`src/rtl/fetch_unit.sv`:
```
// Purpose : instruction fetch front end with a one-entry instruction buffer,
//           branch redirect, and a sticky misaligned-target error state.
// Latency : a memory word is presented on instrValid one cycle after its imemAck;
//           the first request is issued on the second clock edge after reset release.
// Backpressure: stall holds the buffered instruction; a word acked while the buffer
//           is still stalled is dropped and its address refetched after the drain.
//
// Ports:
//   clock, reset              clock and async active-low reset
//   pcOut / pcNext            current PC to the external +4 adder, adder result back
//   branchTaken/branchTarget  redirect request and address
//   stall                     downstream not ready (consume = instrValid & ~stall)
//   imemReq/imemAddr          memory request and address (address = PC)
//   imemAck/imemData          memory response strobe and word
//   instrValid/instruction/instrPc  buffered instruction and its address
//   fetchError                sticky misaligned-branch flag
//   fetchCount                instructions consumed downstream (wraps)
module fetch_unit #(
    parameter logic [31:0] RESET_ADDR = 32'h0000_0000
) (
    input  logic        clock,
    input  logic        reset,
    output logic [31:0] pcOut,
    input  logic [31:0] pcNext,
    input  logic        branchTaken,
    input  logic [31:0] branchTarget,
    input  logic        stall,
    output logic        imemReq,
    output logic [31:0] imemAddr,
    input  logic        imemAck,
    input  logic [31:0] imemData,
    output logic        instrValid,
    output logic [31:0] instruction,
    output logic [31:0] instrPc,
    output logic        fetchError,
    output logic [15:0] fetchCount
);

    typedef enum logic [2:0] {
        START   = 3'd0,
        REQ     = 3'd1,
        DISCARD = 3'd2,
        FULL    = 3'd3,
        ERROR   = 3'd4
    } state_t;

    state_t      state;
    logic [31:0] pc;
    logic [31:0] target_q;   // redirect address remembered while an old request drains
    logic        armed;      // START spends one full cycle after reset release

    logic consume;
    logic bad_branch;

    // A branch cycle never counts as a consume: the redirect kills the buffer entry.
    assign consume    = instrValid && !stall && !branchTaken;
    assign bad_branch = branchTaken && (branchTarget[1:0] != 2'b00) && (state != ERROR);

    // The memory address is always the current PC; it only moves on an ack or on
    // an error redirect (which also drops imemReq), so it is stable while waiting.
    assign pcOut    = pc;
    assign imemAddr = pc;

    always_ff @(posedge clock or negedge reset) begin
        if (!reset) begin
            state       <= START;
            pc          <= RESET_ADDR;
            target_q    <= RESET_ADDR;
            armed       <= 1'b0;
            imemReq     <= 1'b0;
            instrValid  <= 1'b0;
            instruction <= 32'h0000_0000;
            instrPc     <= 32'h0000_0000;
            fetchError  <= 1'b0;
            fetchCount  <= 16'h0000;
        end else if (bad_branch) begin
            // Misaligned redirect: park with the offending target; only reset leaves.
            state      <= ERROR;
            fetchError <= 1'b1;
            imemReq    <= 1'b0;
            instrValid <= 1'b0;
            pc         <= branchTarget;
        end else begin
            if (consume) begin
                fetchCount <= fetchCount + 16'd1;
                instrValid <= 1'b0;
            end

            case (state)
                START: begin
                    if (branchTaken) begin
                        pc      <= branchTarget;
                        state   <= REQ;
                        imemReq <= 1'b1;
                    end else if (armed) begin
                        state   <= REQ;
                        imemReq <= 1'b1;
                    end else begin
                        armed <= 1'b1;
                    end
                end

                REQ: begin
                    if (branchTaken) begin
                        instrValid <= 1'b0;
                        if (imemAck) begin
                            // Response for the old path is dropped; fetch target next.
                            pc <= branchTarget;
                        end else begin
                            // Request still outstanding: let it finish, then redirect.
                            target_q <= branchTarget;
                            state    <= DISCARD;
                        end
                    end else if (imemAck) begin
                        // The word is only taken if the buffer is free or drains now;
                        // otherwise PC is left alone so the same word is fetched again.
                        if (!instrValid || !stall) begin
                            instruction <= imemData;
                            instrPc     <= pc;
                            pc          <= pcNext;
                            instrValid  <= 1'b1;
                        end
                        if (stall) begin
                            state   <= FULL;
                            imemReq <= 1'b0;
                        end
                    end
                end

                DISCARD: begin
                    if (imemAck) begin
                        pc    <= branchTaken ? branchTarget : target_q;
                        state <= REQ;
                    end else if (branchTaken) begin
                        target_q <= branchTarget;
                    end
                end

                FULL: begin
                    if (branchTaken) begin
                        instrValid <= 1'b0;
                        pc         <= branchTarget;
                        state      <= REQ;
                        imemReq    <= 1'b1;
                    end else if (!stall) begin
                        state   <= REQ;
                        imemReq <= 1'b1;
                    end
                end

                default: begin
                    // ERROR: hold everything until reset.
                end
            endcase
        end
    end

endmodule

```
`config.mk`:
```
export PLATFORM = ihp-sg13g2
export DESIGN_NAME = fetch_unit
export DESIGN_NICKNAME = d
export VERILOG_FILES = /design/src/rtl/fetch_unit.sv
export SDC_FILE = /design/constraint.sdc
export NUM_CORES = 1
export LEC_CHECK = 0
export ABC_CLOCK_PERIOD_IN_PS = 1550
export CAP_MARGIN = 25
export CORE_MARGIN = 20
export CORE_UTILIZATION = 50
export DETAILED_ROUTE_END_ITERATION = 10
export DONT_BUFFER_PORTS = 1
export GPL_ROUTABILITY_DRIVEN = 0
export PLACE_DENSITY = 0.68
export REMOVE_ABC_BUFFERS = 1
export SLEW_MARGIN = 20
export SYNTH_ARGS = -nofsm -noshare
export SYNTH_HDL_FRONTEND = slang
export SYNTH_SLANG_ARGS = --single-unit
export TNS_END_PERCENT = 20
```
`constraint.sdc`:
```
create_clock -name clock -period 1.55 [get_ports clock]
set_clock_uncertainty 0.1 [all_clocks]
set_input_delay 0.0775 -clock clock [delete_from_list [all_inputs] [get_ports clock]]
set_output_delay 0.0775 -clock clock [all_outputs]
set_load 0.05 [all_outputs]
```
==> impl_metrics.sql, run 1 <==
INSERT INTO impl_metrics (metric_group, metric, value, unit) VALUES
('outcome', 'result_of_the_run', 'finished with violations', ''),
('outcome', 'failing_checks', 'max-fanout violations', ''),
('cells_and_area', 'syn_to_final_growth', '26.8', '%'),
('route', 'iteration_count_of_the_initial_detailed_routing_pass', '5', ''),
('synthesis', 'synthFlopType', 'sg13g2_dfrbpq_1', ''),
('global_routing', 'grt_start_max_net_pins', '152', ''),
('floorplan', 'rows', '41', ''),
('power', 'p_switching', '3420', 'uW'),
('power', 'p_clk_share', '34.6', '%'),
('route', 'route.detailed.vias_per_inst', '6.52', ''),
('clock_tree', 'tritoncts.num_buffers', '49', ''),
('power', 'sw_frac_of_total', '26.8', '%'),
('sta', 'setup_viol_count_final', '0', ''),
('sta', 'final-max-slew-violation-count', '0', ''),
('synthesis', 'yosysSeqAreaShare', '58.3', '%'),
('placed_design', 'hpwlAfterDp', '19.6', 'mm'),
('route', 'via_count', '5323', ''),
('power', 'lkg_pwr', '0.691', 'uW'),
('setup_path', 'cp_data_required_time', '1.68', 'ns'),
('floorplan', 'die_h', '199', 'um'),
('cells_and_area', 'final_net_count', '911', ''),
('power', 'power_share_of_the_sequential_group', '47.0', '%'),
('route', 'drt-initial-drc-count', '346', ''),
('route', 'dr_wl_metal4', '862', 'um'),
('sta', 'post-route-min-period', '1.52', 'ns'),
('floorplan', 'design.die.area', '39700', 'sq um'),
('route', 'detail_route.wirelength', '29.0', 'mm'),
('synthesis', 'mappedNetlistArea', '12700', 'sq um'),
('route', 'metal3_length', '13.3', 'mm'),
('route', 'top_layer', 'Metal4', ''),
('clock_tree', 'clock_tree_root_driver_cell', 'sg13g2_buf_8', ''),
('clock_tree', 'clock_sink_count', '151', ''),
('global_routing', 'grt_pass1_vias', '5602', ''),
('route', 'route.layer.metal2.wl', '14.9', 'mm'),
('setup_path', 'timing.critical_path.arrival', '1.65', 'ns'),
('job', 'max_cap_violations', '0', ''),
('floorplan', 'nWellTaps', '0', ''),
('clock_tree', 'tritoncts', 'done', ''),
('synthesis', 'ys_types', '30', ''),
('cells_and_area', 'most_common_cell_after_layout_fill_and_taps_aside', 'sg13g2_dfrbpq_1', ''),
('floorplan', 'placeableCoreArea', '24600', 'sq um'),
('power', 'ir_drop', '5.59', 'mV'),
('clock_tree', 'clk_pin_slew_worst_paths', '0.02', 'ns'),
('setup_path', 'startpoint_type', 'input port', ''),
('route', 'remaining_drc_errors', '0', ''),
('sta', 'timing.final.hold_violations', '0', ''),
('synthesis', 'number_of_storage_elements_in_the_synthesis_netlist', '151', ''),
('synthesis', 'synthesis.instances', '612', ''),
('floorplan', 'top_level_ports', '248', ''),
('global_routing', 'grt_remaining_overflow', '0', ''),
('synthesis', 'yosysWarningCount', '1', ''),
('clock_tree', 'clock_latency', '0.36', 'ns'),
('clock_tree', 'cts_max_level', '5', ''),
('power', 'comb_power_share', '18.4', '%'),
('cells_and_area', 'leading_cell_types_in_the_layout_fill_and_taps_excluded', 'sg13g2_dfrbpq_1 (150), sg13g2_dlygate4sd3_1 (102), sg13g2_mux2_1 (97)', ''),
('sta', 'maxSlewHeadroom', '81.8', '%'),
('global_routing', 'grt_pass1_wl', '42.4', 'mm'),
('sta', 'tightestPinTransition', '0.455', 'ns'),
('floorplan', 'start_util', '51.6', '%'),
('power', 'pwr_cell_area', '793', 'nW/um^2'),
('power', 'power_report.internal_total', '9340', 'uW'),
('cells_and_area', 'number_of_diodes_added_for_antenna_fixing', '0', ''),
('cells_and_area', 'finish.utilization', '65.4', '%'),
('sta', 'setup_ws', '0.0341', 'ns'),
('global_routing', 'grtUsageTotal', '9.50', '%'),
('cells_and_area', 'fill_cells', '1042', ''),
('sta', 'clock.fmax', '0.660', 'GHz'),
('floorplan', 'fp.dieW', '199', 'um'),
('placed_design', 'placement.setup.worst_slack', '0.0624', 'ns'),
('setup_path', 'setup.worst_path.class', 'input port to flop', ''),
('route', 'antenna_violating_nets_post_route', '0', ''),
('setup_path', 'endpoint_kind', 'flop', ''),
('route', 'detail_route.wl_per_cell', '35.5', 'um'),
('placed_design', 'io_buffers', '0', ''),
('sta', 'fanout_violations', '3', ''),
('hold_path', 'path_type_of_the_worst_min_delay_path', 'input port to flop', ''),
('cells_and_area', 'drive_above_1_share', '11.1', '%'),
('clock_tree', 'cts_buffer_depth', '3', ''),
('setup_path', 'critical_path_peak_fanout', '8', ''),
('sta', 'post-route-period-util', '97.8', '%'),
('global_routing', 'grt_antenna_before_repair', '0', ''),
('synthesis', 'post_synth.cell_area_avg', '20.7', 'sq um');
-- path summary, 6_finish.rpt --
check	depth (start not counted)	end	startpoint	slack, ns
max	9	imemAddr[14]$_DFFE_PN0P_	branchTaken	0.03
min	4	instruction[22]$_DFFE_PN0P_	stall	0.07
max reg2reg	8	imemAddr[14]$_DFFE_PN0P_	state[0]$_DFFE_PN0P_	0.09
min reg2reg	1	target_q[0]$_DFFE_PN0P_	target_q[0]$_DFFE_PN0P_	0.18
max in group asynchronous	4	instruction[26]$_DFFE_PN0P_	reset	0.28
min in group asynchronous	2	target_q[1]$_DFFE_PN0P_	reset	0.32
-- per-stage QoR --
step / TNS, ns / std cells / area, sq um / hold WS (ns) / total power (uW)
floorplan: -124.04 / 540 / 11800 / 0.0464 / 7670
global placement: 0 / 647 / 12700 / 0.0784 / 8070
detailed placement: 0 / 647 / 12700 / 0.0667 / 8090
CTS: 0 / 805 / 15900 / -0.258 / 12700
global route: -0.00173 / 817 / 16100 / 0.0761 / 13100
finish: 0 / 817 / 16100 / 0.0733 / 12800
-- layout make-up --
cell class	count	area [sq um]	share of cell area, %
Clock buffer	49	1500	9.35
Inverter	42	230	1.43
Timing Repair Buffer	219	2730	17.0
Sequential cell	151	7400	46.0
Multi-Input combinational cell	347	4180	26.0
Clock inverter	9	49.0	0.304
-- kinds of logic (layout without fill, tap and decap cells) --
family	Yosys count	in the layout	synth area share (%)
flip-flops	151	151	58.3
AO/OA/AOI/OAI	114	114	8.75
XOR/XNOR	17	17	1.94
AND/OR/NAND/NOR	119	119	8.32
multiplexers	97	97	13.9
buffers and inverters	114	319	8.83
-- state kept, by name, indices dropped and copies added, names as in the netlist --
signal,cells
instrPc,32
imemAddr,32
target_q,32
armed,1
imemReq,1
instrValid,1
instruction,32
state,3
fetchCount,16
fetchError,1
-- layer usage --
metal   track usage, %  vias up
Metal1               -     2614
Metal2            23.7     2550
Metal3            15.2      159
Metal4          0.0675        0
Metal5               0        -
-- cell usage after synthesis (2+ instances only) --
master           count  share of area (%)
sg13g2_nor2_1       42                2.4
sg13g2_nand2_1      12               0.69
sg13g2_nand4_1       6               0.51
sg13g2_mux2_1       97                 14
sg13g2_nor4_2        3               0.51
sg13g2_buf_2        10               0.71
sg13g2_and2_1        3               0.21
sg13g2_o21ai_1      43                3.1
sg13g2_a21oi_1      32                2.3
sg13g2_inv_1        41                1.8
sg13g2_or2_1         5               0.36
sg13g2_nand3_1      33                2.4
sg13g2_a22oi_1      36                3.1
sg13g2_buf_16        6                2.1
sg13g2_a21o_1        2               0.20
sg13g2_nor2b_1       4               0.29
sg13g2_dfrbpq_1    151                 58
sg13g2_buf_1        48                2.7
sg13g2_xor2_1        8               0.91
sg13g2_nor3_1        3               0.21
sg13g2_and3_1        3               0.30
sg13g2_xnor2_1       9                1.0
sg13g2_nor2b_2       2               0.20
sg13g2_buf_8         7                1.3
-- critical path, stage by stage --
cell and delay, ns:
sg13g2_dlygate4sd3_1 0.40, sg13g2_buf_2 0.15, sg13g2_o21ai_1 0.15, sg13g2_or2_1 0.14, sg13g2_a221oi_1 0.21, sg13g2_buf_2 0.19, sg13g2_buf_1 0.16, sg13g2_nor2_1 0.08
sg13g2_a21oi_1 0.08
-- power by group through the flow --
stage / logic [uW] / clock network [uW] / registers, uW
detailed placement: 2070 / 0 / 6030
global placement: 2050 / 0 / 6010
finish: 2350 / 4410 / 6000
global route: 2470 / 4640 / 6040
CTS: 2240 / 4430 / 5990
floorplan: 360 / 0 / 7310
-- repair_timing --
item,in CTS,in global routing
endpoints found under the hold margin,259,85
endpoints found under the setup margin,0,55
hold buffers,100,4
resized for setup,0,16
setup buffers,0,7
No activity file was read; power rests on OpenSTA's default activity.
==> inputs of run 2 (changes only) <==
CELL_PAD_IN_SITES_DETAIL_PLACEMENT = 1   (was unset)
CELL_PAD_IN_SITES_GLOBAL_PLACEMENT = 2   (was unset)
CORE_UTILIZATION = 41   (was 50)
GPL_ROUTABILITY_DRIVEN = unset   (was 0)
PLACE_DENSITY = unset   (was 0.68)
PLACE_DENSITY_LB_ADDON = 0.1   (was unset)
==> impl_metrics.sql, run 2 (synthesized netlist as in run 1, its figures left out) <==
INSERT INTO impl_metrics (metric_group, metric, value, unit) VALUES
('job', 'max_cap_violations', '0', ''),
('floorplan', 'start_util', '42.5', '%'),
('power', 'total_power', '12700', 'uW'),
('global_routing', 'grt_pass1_wl', '45.8', 'mm'),
('setup_path', 'slowest_stage', 'sg13g2_dlygate4sd3_1', ''),
('clock_tree', 'cts_buffer_depth', '3', ''),
('global_routing', 'grt_pass1_vias', '5928', ''),
('setup_path', 'cp_data_required_time', '1.69', 'ns'),
('sta', 'tightestPinTransition', '0.457', 'ns'),
('cells_and_area', 'leading_cell_types_in_the_layout_fill_and_taps_excluded', 'sg13g2_dfrbpq_1 (151), sg13g2_dlygate4sd3_1 (100), sg13g2_mux2_1 (97)', ''),
('route', 'metal3_length', '14.6', 'mm'),
('placed_design', 'hpwlAfterDp', '21.4', 'mm'),
('setup_path', 'critical_path_peak_fanout', '8', ''),
('sta', 'maxSlewHeadroom', '81.8', '%'),
('sta', 'setup_viol_count_final', '0', ''),
('outcome', 'failing_checks', 'negative hold slack, max-fanout violations', ''),
('floorplan', 'design.die.area', '46600', 'sq um'),
('placed_design', 'io_buffers', '0', ''),
('floorplan', 'fp.dieW', '216', 'um'),
('sta', 'rsz0062_at_grt', 'false', ''),
('setup_path', 'timing.critical_path.from', 'branchTaken', ''),
('setup_path', 'worst_path_largest_cell_delay', '0.42', 'ns'),
('setup_path', 'timing.critical_path.arrival', '1.61', 'ns'),
('clock_tree', 'clock_sink_count', '151', ''),
('setup_path', 'worst-r2r-cell-count', '7', ''),
('sta', 'post-route-min-period', '1.46', 'ns'),
('route', 'route.detailed.vias_per_inst', '6.47', ''),
('cells_and_area', 'sequential_cell_area', '7400', 'sq um'),
('global_routing', 'grt_antenna_before_repair', '0', ''),
('setup_path', 'regToRegSetupSlack', '0.10', 'ns'),
('floorplan', 'die_h', '216', 'um'),
('route', 'detail_route.wirelength', '31.3', 'mm'),
('floorplan', 'nWellTaps', '0', ''),
('clock_tree', 'clk_pin_slew_worst_paths', '0.03', 'ns'),
('outcome', 'result_of_the_run', 'finished with violations', ''),
('sta', 'setup-tns-final', '0', 'ns'),
('cells_and_area', 'drive_above_1_share', '10.4', '%'),
('sta', 'timing.final.hold_violations', '151', ''),
('sta', 'timing.hold.ws', '-0.284', 'ns'),
('route', 'route.layer.metal2.wl', '16.3', 'mm'),
('cells_and_area', 'most_common_cell_after_layout_fill_and_taps_aside', 'sg13g2_dfrbpq_1', ''),
('setup_path', 'setup.worst_path.class', 'input port to flop', ''),
('power', 'ir_drop', '9.97', 'mV'),
('route', 'detail_route.wl_per_cell', '38.2', 'um'),
('hold_path', 'path_type_of_the_worst_min_delay_path', 'input port to asynchronous set/reset pin', ''),
('clock_tree', 'clock_latency', '0.38', 'ns'),
('global_routing', 'grt_start_max_net_pins', '152', ''),
('cells_and_area', 'syn_to_final_growth', '26.1', '%'),
('sta', 'clock.fmax', '0.683', 'GHz'),
('floorplan', 'placeableCoreArea', '29900', 'sq um'),
('setup_path', 'r2r-start', 'state[1]$_DFFE_PN0P_', ''),
('route', 'via_count', '5294', ''),
('floorplan', 'rows', '45', ''),
('cells_and_area', 'final_cell_area', '16000', 'sq um'),
('sta', 'post-route-period-util', '94.5', '%'),
('power', 'lkg_pwr', '0.926', 'uW'),
('route', 'iteration_count_of_the_initial_detailed_routing_pass', '4', ''),
('setup_path', 'path_cells', 'dlygate4sd3_1 > buf_2 > or2_1 > nor4_2 > nand4_1 > buf_2 > nor3_1 > xor2_1', ''),
('setup_path', 'startpoint_type', 'input port', ''),
('setup_path', 'worst_setup_path_endpoint', 'fetchCount[8]$_DFFE_PN0P_', ''),
('cells_and_area', 'multi_input_comb_area', '4180', 'sq um'),
('placed_design', 'place_area', '12800', 'sq um'),
('global_routing', 'grtUsageTotal', '8.80', '%'),
('setup_path', 'worst_r2r_endpoint', 'target_q[14]$_DFFE_PN0P_', ''),
('route', 'antenna_violating_nets_post_route', '0', ''),
('clock_tree', 'holdBufCountCts', '100', ''),
('route', 'drt-initial-drc-count', '213', ''),
('clock_tree', 'cts_max_level', '5', ''),
('sta', 'fanout_violations', '1', ''),
('power', 'pwr_cell_area', '795', 'nW/um^2'),
('cells_and_area', 'final_net_count', '912', ''),
('cells_and_area', 'number_of_diodes_added_for_antenna_fixing', '0', ''),
('route', 'remaining_drc_errors', '0', ''),
('cells_and_area', 'fill_cells', '1811', ''),
('clock_tree', 'clock_tree_root_driver_cell', 'sg13g2_buf_8', ''),
('placed_design', 'gpl.final_weighted_congestion', '0.543', ''),
('setup_path', 'endpoint_kind', 'flop', ''),
('global_routing', 'grt_remaining_overflow', '0', ''),
('clock_tree', 'tritoncts.num_buffers', '49', ''),
('route', 'dr_wl_metal4', '369', 'um'),
('clock_tree', 'tritoncts', 'done', ''),
('floorplan', 'top_level_ports', '248', ''),
('sta', 'final-max-slew-violation-count', '0', ''),
('setup_path', 'cp_common_cell', 'sg13g2_buf_2', '');
[run 2: changes by cell type in the layout (fill, tap and decap cells not counted), sizes merged]
cell / delta
buf: +3
dlygate4sd3: -2
[run 2: metrics by stage]
step	hold WS (ns)	instances	utilization (%)	setup slack (ns)
6_report	-0.284	818	53.6	0.0853
5_1_grt	-0.280	818	53.6	0.0217
4_1_cts	-0.254	813	53.3	0.0375
3_5_place_dp	0.0775	655	42.7	0.0638
3_3_place_gp	0.0833	655	42.7	0.142
2_1_floorplan	0.0464	540	-	-1.93
[run 2: timing repair]
item / CTS / global route
endpoints found under the hold margin: 259 / 101
setup buffers: 0 / 4
endpoints found under the setup margin: 0 / 61
gates resized for setup: 0 / 10
[run 2: critical path, delay by kind of cell]
family | cells | cell delay (ns)
buffers and inverters | 3 | 0.72
xor gates and xnor gates | 1 | 0.13
and+or+nand+nor | 4 | 0.68
[run 2: cell type report]
type	count	area share, %
clock buffers	49	9.40
clock inverters	9	0.306
inverters	42	1.44
multi-input cells	347	26.1
flip-flops and latches	151	46.2
repair buffers	220	16.5
[run 2: layer usage]
metal   GRT usage (%)  part of all wire [%]  up-vias
Metal1              -                     -     2620
Metal2           21.1                    52     2609
Metal3           14.5                    47       65
Metal4          0.296                   1.2        0
Metal5              0                     0        -
[run 2: power by group]
group,switching [uW],internal [uW]
clock network,1360,3080
registers,214,5790
logic,1810,483
total,3380,9340
[run 2: worst min-delay path by stage]
stage / start / endpoint / slack (ns) / depth (start not counted)
floorplan: branchTaken / state[0]$_DFFE_PN0P_ / 0.05 / 1
global placement: branchTaken / state[0]$_DFFE_PN0P_ / 0.08 / 1
detailed placement: branchTaken / state[0]$_DFFE_PN0P_ / 0.08 / 1
finish: reset / instrPc[13]$_DFFE_PN0P_ / -0.28 / 0
CTS: reset / instrPc[13]$_DFFE_PN0P_ / -0.25 / 0
global route: reset / imemAddr[4]$_DFFE_PN0P_ / -0.28 / 0
==> inputs of run 3 (changes only) <==
--- a/constraint.sdc
+++ b/constraint.sdc
@@ -3,3 +3,3 @@
 set_input_delay 0.0775 -clock clock [delete_from_list [all_inputs] [get_ports clock]]
 set_output_delay 0.0775 -clock clock [all_outputs]
-set_load 0.05 [all_outputs]
+set_load 0.01 [all_outputs]
==> impl_metrics.sql, run 3 (synthesized netlist as in run 1, its figures left out) <==
INSERT INTO impl_metrics (metric_group, metric, value, unit) VALUES
('sta', 'timing.final.hold_violations', '151', ''),
('global_routing', 'grt_antenna_before_repair', '0', ''),
('route', 'detail_route.wl_per_cell', '38.9', 'um'),
('floorplan', 'rows', '45', ''),
('floorplan', 'top_level_ports', '248', ''),
('floorplan', 'fp.dieW', '216', 'um'),
('sta', 'fanout_violations', '1', ''),
('cells_and_area', 'stdcell_count', '780', ''),
('cells_and_area', 'syn_to_final_growth', '24.7', '%'),
('floorplan', 'start_util', '42.5', '%'),
('sta', 'post-route-period-util', '97.6', '%'),
('setup_path', 'startpoint_type', 'input port', ''),
('setup_path', 'regToRegSetupSlack', '0.05', 'ns'),
('clock_tree', 'clock_latency', '0.37', 'ns'),
('placed_design', 'placed_cells', '604', ''),
('setup_path', 'r2r-start', 'state[0]$_DFFE_PN0P_', ''),
('setup_path', 'setup.worst_path.class', 'input port to flop', ''),
('sta', 'clock.fmax', '0.661', 'GHz'),
('placed_design', 'gpl.final_weighted_congestion', '0.541', ''),
('outcome', 'result_of_the_run', 'finished with violations', ''),
('route', 'iteration_count_of_the_initial_detailed_routing_pass', '4', ''),
('global_routing', 'grt_pass1_vias', '5617', ''),
('cells_and_area', 'final_net_count', '874', ''),
('power', 'ir_drop', '9.62', 'mV'),
('sta', 'timing.hold.ws', '-0.283', 'ns'),
('global_routing', 'grt_remaining_overflow', '0', ''),
('hold_path', 'path_type_of_the_worst_min_delay_path', 'input port to asynchronous set/reset pin', ''),
('clock_tree', 'holdBufCountCts', '101', ''),
('route', 'detail_route.wirelength', '30.3', 'mm'),
('placed_design', 'io_buffers', '0', ''),
('sta', 'maxSlewHeadroom', '89.4', '%'),
('clock_tree', 'clock_tree_root_driver_cell', 'sg13g2_buf_8', ''),
('floorplan', 'die_h', '216', 'um'),
('sta', 'tightestPinTransition', '0.266', 'ns'),
('route', 'antenna_violating_nets_post_route', '0', ''),
('cells_and_area', 'drive_above_1_share', '11.3', '%'),
('clock_tree', 'tritoncts', 'done', ''),
('clock_tree', 'cts_buffer_depth', '3', ''),
('clock_tree', 'clock_sink_count', '151', ''),
('route', 'remaining_drc_errors', '0', ''),
('route', 'via_count', '5085', ''),
('sta', 'final-max-slew-violation-count', '0', ''),
('cells_and_area', 'fill_cells', '1803', ''),
('setup_path', 'endpoint_kind', 'flop', ''),
('outcome', 'failing_checks', 'negative hold slack, max-fanout violations', ''),
('job', 'max_cap_violations', '0', ''),
('global_routing', 'grt_start_max_net_pins', '152', ''),
('setup_path', 'timing.critical_path.from', 'branchTaken', ''),
('sta', 'setup-tns-final', '0', 'ns'),
('cells_and_area', 'most_common_cell_after_layout_fill_and_taps_aside', 'sg13g2_dfrbpq_1', ''),
('power', 'lkg_pwr', '0.947', 'uW'),
('setup_path', 'worst-r2r-cell-count', '7', ''),
('floorplan', 'placeableCoreArea', '29900', 'sq um'),
('sta', 'setup_viol_count_final', '0', ''),
('clock_tree', 'tritoncts.num_buffers', '49', ''),
('setup_path', 'critical_path_peak_fanout', '8', ''),
('clock_tree', 'clk_pin_slew_worst_paths', '0.02', 'ns'),
('floorplan', 'nWellTaps', '0', ''),
('route', 'drt-initial-drc-count', '195', ''),
('cells_and_area', 'leading_cell_types_in_the_layout_fill_and_taps_excluded', 'sg13g2_dfrbpq_1 (149), sg13g2_dlygate4sd3_1 (101), sg13g2_mux2_1 (97)', ''),
('power', 'pwr_cell_area', '728', 'nW/um^2'),
('setup_path', 'timing.critical_path.arrival', '1.66', 'ns'),
('route', 'route.detailed.vias_per_inst', '6.52', ''),
('placed_design', 'hpwlAfterDp', '20.8', 'mm'),
('clock_tree', 'cts_max_level', '5', ''),
('sta', 'post-route-min-period', '1.51', 'ns'),
('floorplan', 'design.die.area', '46600', 'sq um'),
('setup_path', 'worst_r2r_endpoint', 'instruction[6]$_DFFE_PN0P_', ''),
('setup_path', 'cp_data_required_time', '1.69', 'ns'),
('global_routing', 'grtUsageTotal', '8.46', '%'),
('global_routing', 'grt_pass1_wl', '44.1', 'mm'),
('cells_and_area', 'number_of_diodes_added_for_antenna_fixing', '0', '');
[run 3: cell types whose count changed in the layout (fill, tap and decap cells not counted), sizes merged]
cell,before,now
buf,169,130
dlygate4sd3,100,101
[run 3: repair_timing]
| action | CTS | global route |
|---|---|---|
| resized for setup | 2 | 5 |
| setup endpoints to repair | 5 | 45 |
| setup buffers | 0 | 16 |
| pin swaps | 0 | 2 |
| endpoints found under the hold margin | 259 | 121 |
[run 3: where the power goes]
part           internal (uW)  switching [uW]
clock                   3080            1380
sequential              5790             520
combinational            414             347
[run 3: layout make-up]
cell class                      count  area [sq um]  area share [%]
Multi-Input combinational cell    347          4180            26.4
Sequential cell                   151          7400            46.8
Timing Repair Buffer              182          2460            15.6
Clock buffer                       49          1500            9.50
Clock inverter                      9          49.0           0.310
Inverter                           42           230            1.46
[run 3: routing by layer]
metal | vias up | GRT usage (%) | wire, um
Metal2 | 2483 | 20.3 | 15800
Metal3 | 68 | 14.1 | 14200
Metal1 | 2534 | - | -
Metal5 | - | 0 | 0
Metal4 | 0 | 0.134 | 375
[run 3: how the worst max path moves through the flow]
| stage | to | slack, ns | depth (start not counted) |
|---|---|---|---|
| 6_report | imemAddr[16]$_DFFE_PN0P_ | 0.04 | 12 |
| 3_5_place_dp | imemAddr[16]$_DFFE_PN0P_ | -0.08 | 10 |
| 3_3_place_gp | imemAddr[30]$_DFFE_PN0P_ | 0.06 | 7 |
| 2_1_floorplan | imemAddr[0]$_DFFE_PN0P_ | -1.93 | 4 |
| 4_1_cts | imemAddr[16]$_DFFE_PN0P_ | 0.004 | 10 |
| 5_1_grt | instruction[6]$_DFFE_PN0P_ | -0.005 | 7 |
[run 3: critical path, stage by stage]
cell                  delay, ns
sg13g2_dlygate4sd3_1       0.41
sg13g2_buf_2               0.15
sg13g2_o21ai_1             0.11
sg13g2_buf_2               0.11
sg13g2_and3_1              0.09
sg13g2_a221oi_1            0.11
sg13g2_buf_2               0.15
sg13g2_buf_8               0.11
sg13g2_buf_8               0.07
sg13g2_buf_2               0.11
sg13g2_buf_1               0.09
sg13g2_a21oi_1             0.06
[run 3: stage by stage]
stage / util, % / setup slack (ns) / area [sq um] / total power (uW)
2_1_floorplan: - / -1.93 / 11800 / 6560
3_3_place_gp: 41.6 / 0.0638 / 12400 / 6880
3_5_place_dp: 41.7 / -0.0791 / 12500 / 6900
4_1_cts: 52.4 / 0.00420 / 15700 / 11500
5_1_grt: 53.0 / -0.00486 / 15800 / 11900
6_report: 53.0 / 0.0370 / 15800 / 11500
